[src/rtl/reg_file_param.sv]
// Register file with x0 handling, pending-write scoreboard and sequential clear engine; REGFILE_BYPASS_EN adds write-through reads.
// Latency: writes/scoreboard update on the next edge, reads are combinational, clear takes 2**AW cycles.
// Backpressure: none; while clr_busy is high, w_en, iss_en and clr_req are ignored.
module reg_file_param #(
    parameter int XLEN     = 32,
    parameter int AW       = 5,
    parameter int ZERO_REG = 1
) (
    input  logic            clk,
    input  logic            rst,
    input  logic            w_en,
    input  logic [AW-1:0]   w_addr,
    input  logic [XLEN-1:0] w_data,
    input  logic [AW-1:0]   r_addr1,
    input  logic [AW-1:0]   r_addr2,
    output logic [XLEN-1:0] r_data1,
    output logic [XLEN-1:0] r_data2,
    input  logic            iss_en,
    input  logic [AW-1:0]   iss_rd,
    output logic            busy1,
    output logic            busy2,
    input  logic            clr_req,
    output logic            clr_busy
);

    localparam int NREG = 1 << AW;
    localparam logic [0:0] S_IDLE  = 1'b0;
    localparam logic [0:0] S_CLEAR = 1'b1;

    logic [XLEN-1:0] regs [NREG];
    logic [NREG-1:0] busy;
    logic [NREG-1:0] busy_nxt;
    logic [0:0]      state;
    logic [AW-1:0]   cnt;
    logic            w_ok;

    // A write to a hardwired x0 is dropped entirely.
    assign w_ok = w_en && !((ZERO_REG != 0) && (w_addr == '0));

    // Issue is applied after the writeback clear so a same-address set wins.
    always_comb begin
        busy_nxt = busy;
        if (w_en)
            busy_nxt[w_addr] = 1'b0;
        if (iss_en)
            busy_nxt[iss_rd] = 1'b1;
        if (ZERO_REG != 0)
            busy_nxt[0] = 1'b0;
    end

    always_ff @(posedge clk or negedge rst) begin
        if (!rst) begin
            for (int i = 0; i < NREG; i++)
                regs[i] <= '0;
            busy  <= '0;
            state <= S_IDLE;
            cnt   <= '0;
        end else begin
            case (state)
                S_IDLE: begin
                    if (w_ok)
                        regs[w_addr] <= w_data;
                    if (clr_req) begin
                        state <= S_CLEAR;
                        cnt   <= '0;
                        busy  <= '0;
                    end else begin
                        busy <= busy_nxt;
                    end
                end
                default: begin
                    regs[cnt] <= '0;
                    cnt       <= cnt + 1'b1;
                    if (&cnt)
                        state <= S_IDLE;
                end
            endcase
        end
    end

    assign clr_busy = (state == S_CLEAR);

    always_comb begin
        r_data1 = regs[r_addr1];
        r_data2 = regs[r_addr2];
        busy1   = busy[r_addr1];
        busy2   = busy[r_addr2];
        if ((ZERO_REG != 0) && (r_addr1 == '0))
            r_data1 = '0;
        if ((ZERO_REG != 0) && (r_addr2 == '0))
            r_data2 = '0;
`ifdef REGFILE_BYPASS_EN
        // Write-through: the writeback value is visible and no longer pending this cycle.
        if (w_ok && (state == S_IDLE) && (w_addr == r_addr1)) begin
            r_data1 = w_data;
            busy1   = 1'b0;
        end
        if (w_ok && (state == S_IDLE) && (w_addr == r_addr2)) begin
            r_data2 = w_data;
            busy2   = 1'b0;
        end
`endif
    end

endmodule

[config.mk]
export PLATFORM = asap7
export DESIGN_NAME = reg_file_param
export DESIGN_NICKNAME = d
export VERILOG_FILES = /design/src/rtl/reg_file_param.sv
export SDC_FILE = /design/constraint.sdc
export NUM_CORES = 2
export LEC_CHECK = 0
export BUFFER_PORTS_ARGS = -buffer_cell BUFx2_ASAP7_75t_R
export CAP_MARGIN = 0
export CORE_MARGIN = 0.5
export CORE_UTILIZATION = 48
export CORNER = WC
export DETAILED_ROUTE_END_ITERATION = 10
export PLACE_DENSITY = 0.66
export REMOVE_ABC_BUFFERS = 1
export SLEW_MARGIN = 40
export SYNTH_ARGS = -nofsm -noshare
export SYNTH_HDL_FRONTEND = slang
export SYNTH_SLANG_ARGS = --single-unit
[constraint.sdc]
# times in ps, capacitances in fF
create_clock -name clk -period 920 [get_ports clk]
set_input_delay 184 -clock clk [delete_from_list [all_inputs] [get_ports clk]]
set_output_delay 184 -clock clk [all_outputs]
set_load 5 [all_outputs]
==> Word-level counts from Yosys, hierarchy flattened <==
Cells that the tools add are included.
{ "word_totals": {"output_inout_bits": 67, "in_bits": 57, "word_cells": 100, "register_bits": 1062} }
{ "op_classes": {"addsub": 1, "n_bitwise": 9, "n_mux": 31, "magnitude_cmp": 12, "reduce_logical": 12} }
{ "ops": {"columns": ["cell", "count"], "rows": [
  ["two-way mux 1024 bit", 2],
  ["bitwise AND 1024 bit", 1],
  ["bitwise mux 1024 bit", 1],
  ["inverter 1024 bit", 1],
  ["two-way mux 32 bit", 11],
  ["binary-select mux 32 bit (select 5 bit)", 2],
  ["demux 32 bit (select 5 bit)", 2],
  ["bitwise AND 32 bit", 1],
  ["inverter 32 bit", 1],
  ["OR 32 bit", 1],
  [">= comparator 6 bit (second input constant)", 4],
  ["< comparator 5 x 6 -> 1 bit (second input constant)", 4],
  ["inverter 5 -> 6 bit", 4],
  ["logical NOT 5 bit", 3],
  ["< comparator 6 x 1 -> 1 bit (second input constant)", 2],
  ["binary-select mux 1 bit (select 5 bit)", 2],
  ["demux 1 bit (select 5 bit)", 2],
  [">= comparator 5 x 1 -> 1 bit (second input constant)", 2],
  ["two-way mux 5 bit", 2],
  ["two-way mux 1 bit", 7],
  ["adder 5 x 1 -> 5 bit (second input constant)", 1],
  ["logical AND 1 bit", 5],
  ["AND reduction 5 bit", 1],
  ["nonzero test 2 bit", 2],
  ["logical NOT 1 bit", 1]
]} }

==> Depth between registers and ports, before layout <==
{ "logic_depth": {"word_depth": 10, "mapped_depth": 9, "mapped_depth_nobuf": 5} }

==> Least setup slack after synthesis <==
No wires, ideal clock.
{ "synth_timing": {"path_kind": "in2out", "startpoint": "input port r_addr2[0]", "endpoint": "output port busy2", "path_stages": 8, "path_buffers": 4, "required_time_ps": 736.0, "t_arrival_ps": 533.6, "setup_slack_ps": 202.4, "path_cell_list": "BUFx6f -> BUFx12f -> BUFx12f -> BUFx3 -> OA211x2 -> OR3x1 -> AO33x2 -> OR3x1"} }
{ "synth_via": {"elab_chain_cells": 2} }
{ "synth_rtl": {"columns": ["item", "line", "text"], "rows": [
  ["start, declared", "15", "input logic [AW-1:0] r_addr2,"],
  ["binary-select mux 1 bit (select 5 bit)", "87", "busy2 = busy[r_addr2];"],
  ["two-way mux 1 bit (not written as such)", "87", null],
  ["end, declared", "21", "output logic busy2,"]
]} }
Every way passes these cells. The select of a mux whose other input is x is not followed.

==> Final worst setup path <==
{ "layout_timing": {"startpoint": "input port r_addr2[2]", "endpoint": "output port r_data2[29]"} }
{ "layout_via": {"elab_chain_cells": 5, "word_cells_on_any_way": 6, "classes_between": "mux (4); bitwise (1); reduce/logical (1)"} }
{ "layout_rtl": {"columns": ["item", "line", "text"], "rows": [
  ["inverter 5 -> 6 bit (not written as such)", "85", "r_data2 = regs[r_addr2];"],
  ["binary-select mux 32 bit (select 5 bit)", "85", null],
  ["two-way mux 32 bit (not written as such) (2 in a row)", "85", null],
  ["two-way mux 32 bit *", "90", "if ((ZERO_REG != 0) && (r_addr2 == '0))"],
  ["end, declared", "17", "output logic [XLEN-1:0] r_data2,"]
]} }
Mark *: on every way between the ends. The rest lies on a longest branch, timed or not. The select of a mux whose other input is x is not followed.

==> summary.md <==
| Metric | Value |
|---|---|
| Run status | `finished, final reports clean` |
| Final GP Congestion | `0.6016` |
| Via count | `80.46k` |
| Mean Syn Cell Area | `0.1276 um^2` |
| Synth warn | `1` |
| Starting density of the core | `48.33%` |
| IR drop worst, VDD | `2.083 mV` |
| Setup_tns | `0 ps` |
| Mapped cell area | `1011 um^2` |
| Hold Path Class | `input pin to async pin` |
| Final hold vios | `0` |
| Cell count after synthesis | `7,922` |
| Drt wl/cell | `3.762 um` |
| Critical path startpoint | `r_addr2[2]` |
| Clock sink count | `1,061` |
| Worst Path Arrival | `729 ps` |
| Pwr Density | `2452 nW/um^2` |
| Final Max Slew Viols | `0` |
| DP Wirelength | `20.29 mm` |
| Max-slew headroom | `35.53%` |
| Non-Filler Instances | `8,413` |
| Synth unique cells | `33` |
| Core area | `2092 um^2` |
| Vias in the first global route | `66.26k` |
| Crit path cell chain | `BUFx3 > INVx3 > AND2x2 > BUFx6f > BUFx6f > OA211x2 > OR4x1 > OA211x2 > BUFx2` |
| Reg2reg start | `clr_busy$_DFF_PN0_` |
| Setup Skew | `18.70 ps` |
| Sequential area share after synthesis | `39.78%` |
| DR pass1 iterations | `6` |
| Nets | `7,999` |
| Critical Path RT | `736 ps` |
| Share of post-route cells with drive strength above 1 | `24.14%` |
| Hold-fix buffers, CTS | `0` |
| # port buffers | `123` |
| Clk slew on worst S/H paths | `22 ps` |
| DR DRC count | `0` |
| Kind of start point of the critical path | `input pin` |
| Final core utilization | `50.16%` |
| Setup violators final | `0` |
| Total Wirelength | `31.65 mm` |
| Antenna Violating Nets Remaining | `0` |
| Net Switching | `0.9145 mW` |
| Final worst-path cycle share | `99.23%` |
| Diode count | `0` |
| Max FO, Critical Path | `17` |
| Tightest Pin Transition | `206.3 ps` |
| Detailed router's first-iteration violation count | `2,961` |
| Worst-Skew Late Latency | `142 ps` |
| Slowest stage delay, CP | `80 ps` |
| CTS Buffer Depth | `3` |
| Inst Count DP | `8,241` |
| TritonCTS clock tree | `done` |
| Largest net degree at the start of global routing | `73` |
| First-pass GRT wire length | `44.01 mm` |
| Vias per cell | `9.564` |
| Post-CTS Setup Inserts | `0` |
| Chip Height | `46.89 um` |
| Die area | `2199 um^2` |
| Die span in x | `46.89 um` |
| CTS resizes | `0` |
| Total GRT Usage | `16.58%` |
| Switching Fraction | `35.55%` |
| Yosys reg bits | `1,061` |
| Max Clk Rate | `1095 MHz` |
| Logic gate share of total power | `29.0%` |
| Filler cells | `10.47k` |
| RSZ-0062 raised after global routing | `no` |
| Minimum clock period | `912.9 ps` |
| Row cnt | `169` |
| Element type at the critical path end | `output pin` |
| LEAKAGE | `11,020 nW` |
| WS Path Type | `input pin to output pin` |
| Htree depth | `2` |
| Worst path slowest cell | `INVx3` |
| Clock power share | `38.5%` |
| CTS root buffer | `BUFx16f` |
| Grt ovf | `0` |
| CTS buffer count | `61` |
| Area Overhead vs Synth | `3.793%` |
| Internal power | `1.647 mW` |
| I/O Pins | `124` |
| Sequential power share | `32.5%` |
| Max_cap viols | `0` |
-- kinds of logic after synthesis --
kind of cell / synth area share [%]
flops: 39.78
xor+xnor: 0.01586
buf+inv: 16.93
simple gates: 12.99
compound gates: 30.27
other cells: 0.004326
-- sequential cells by signal, summed over array words and instances, names as in the netlist --
name,flops
clr_busy,1
busy,31
cnt,5
regs,1024
-- power groups by stage --
stage          clock network [mW]  registers (mW)  logic [mW]
6_report                    0.990           0.837       0.745
3_5_place_dp                    0           0.852       0.713
5_1_grt                      1.02           0.842       0.767
3_3_place_gp                    0           0.850       0.668
2_1_floorplan                   0           0.845       0.420
4_1_cts                     0.987           0.837       0.714
-- critical path, delay by kind of cell --
kind                   cells  cell delay (ps)
and+or+nand+nor            2              125
AOI/OAI and AO/OA          2              119
buffers and inverters      5              252
-- layout make-up --
cell class / instances / area [um^2] / share of cell area, %
Multi-Input combinational cell: 4134 / 437.5 / 41.70
Sequential cell: 1061 / 402.2 / 38.33
Timing Repair Buffer: 554 / 70.87 / 6.754
Inverter: 1069 / 47.04 / 4.482
Tie cell: 1061 / 46.41 / 4.423
Clock buffer: 89 / 30.21 / 2.879
Tap cell: 423 / 12.33 / 1.175
Clock inverter: 22 / 2.726 / 0.2598
-- through the flow --
step	total power, mW	worst slack [ps]	cell area (um^2)	hold WS (ps)
2_1_floorplan	1.265	-360.6	933.0	84.17
4_1_cts	2.538	33.37	1034	51.26
5_1_grt	2.631	16.46	1049	50.24
6_report	2.573	7.096	1049	61.86
3_5_place_dp	1.564	32.65	1001	86.27
3_3_place_gp	1.519	30.85	981.3	87.25
-- cell usage in the layout (no fill, tap or decap), types with 2 or more instances in the layout --
| cell type | count |
|---|---|
| NAND2x1 | 899 |
| NOR2x1 | 230 |
| BUFx5 | 51 |
| OA21x2 | 340 |
| AO32x1 | 813 |
| INVx3 | 11 |
| BUFx6f | 116 |
| AND2x2 | 33 |
| OR2x2 | 4 |
| CKINVDCx12 | 2 |
| AOI21x1 | 9 |
| AO222x2 | 22 |
| TIEHIx1 | 1061 |
| AND4x1 | 12 |
| BUFx3 | 80 |
| AO221x1 | 86 |
| BUFx16f | 37 |
| OR5x1 | 2 |
| INVx5 | 3 |
| BUFx24 | 56 |
| BUFx4 | 9 |
| AO33x2 | 2 |
| AO21x1 | 254 |
| OR4x1 | 113 |
| OA22x2 | 43 |
| INVx1 | 1061 |
| OR3x1 | 105 |
| BUFx10 | 20 |
| AO22x1 | 256 |
| BUFx12f | 21 |
| BUFx12 | 27 |
| BUFx2 | 210 |
| DFFASRHQNx1 | 1061 |
| AND3x1 | 80 |
| INVx4 | 9 |
| OA211x2 | 810 |
| OAI21x1 | 18 |
| INVx2 | 2 |
| BUFx8 | 15 |
-- per-layer routing --
layer  global-route usage [%]  routed length, um  vias to the layer above
M4                      5.562               5908                      683
M6                          0                 22                        0
M1                          -                  -                    26140
M3                      34.11              15490                     8654
M2                      38.30               9295                    44970
M7                          0                  0                        -
M5                      3.242                932                       14
-- synthesized netlist by cell type --
library cell / instances / area, um^2
AND2x2: 33 / 2.887
AO222x2: 22 / 3.849
BUFx12f: 2 / 0.5249
OA211x2: 810 / 94.48
AND2x4: 1 / 0.1458
AND4x1: 12 / 1.225
NOR2x1: 230 / 20.12
BUFx2: 1514 / 110.4
NAND2x1: 899 / 78.64
INVx3: 1 / 0.07290
AO33x2: 2 / 0.2916
OA21x2: 340 / 34.70
AO32x1: 813 / 94.83
BUFx6f: 11 / 1.604
OR5x1: 2 / 0.2333
OR4x1: 113 / 11.53
OR2x2: 4 / 0.3499
OR3x1: 105 / 9.185
TIEHIx1: 1 / 0.04374
OAI21x1: 18 / 2.100
AO221x1: 86 / 12.54
INVx1: 1065 / 46.58
BUFx3: 113 / 9.885
AND3x1: 80 / 6.998
AO22x1: 256 / 33.59
AO21x1: 254 / 22.22
DFFASRHQNx1: 1061 / 402.2
AOI21x1: 9 / 1.050
XOR2x2: 1 / 0.1604
AOI22x1: 1 / 0.1458
OA22x2: 43 / 6.269
BUFx4f: 17 / 1.983
INVx2: 3 / 0.1750
-- final timing paths --
path | to | slack (ps) | depth (start not counted)
max in group asynchronous | regs[610]$_DFFE_PN0P_ | 503 | 7
max reg2reg | regs[690]$_DFFE_PN0P_ | 212 | 7
min reg2reg | regs[998]$_DFFE_PN0P_ | 87 | 1
max | r_data2[29] | 7 | 9
min | regs[205]$_DFFE_PN0P_ | 62 | 2
min in group clk | regs[998]$_DFFE_PN0P_ | 87 | 1
(Power assumes the default switching activity.)
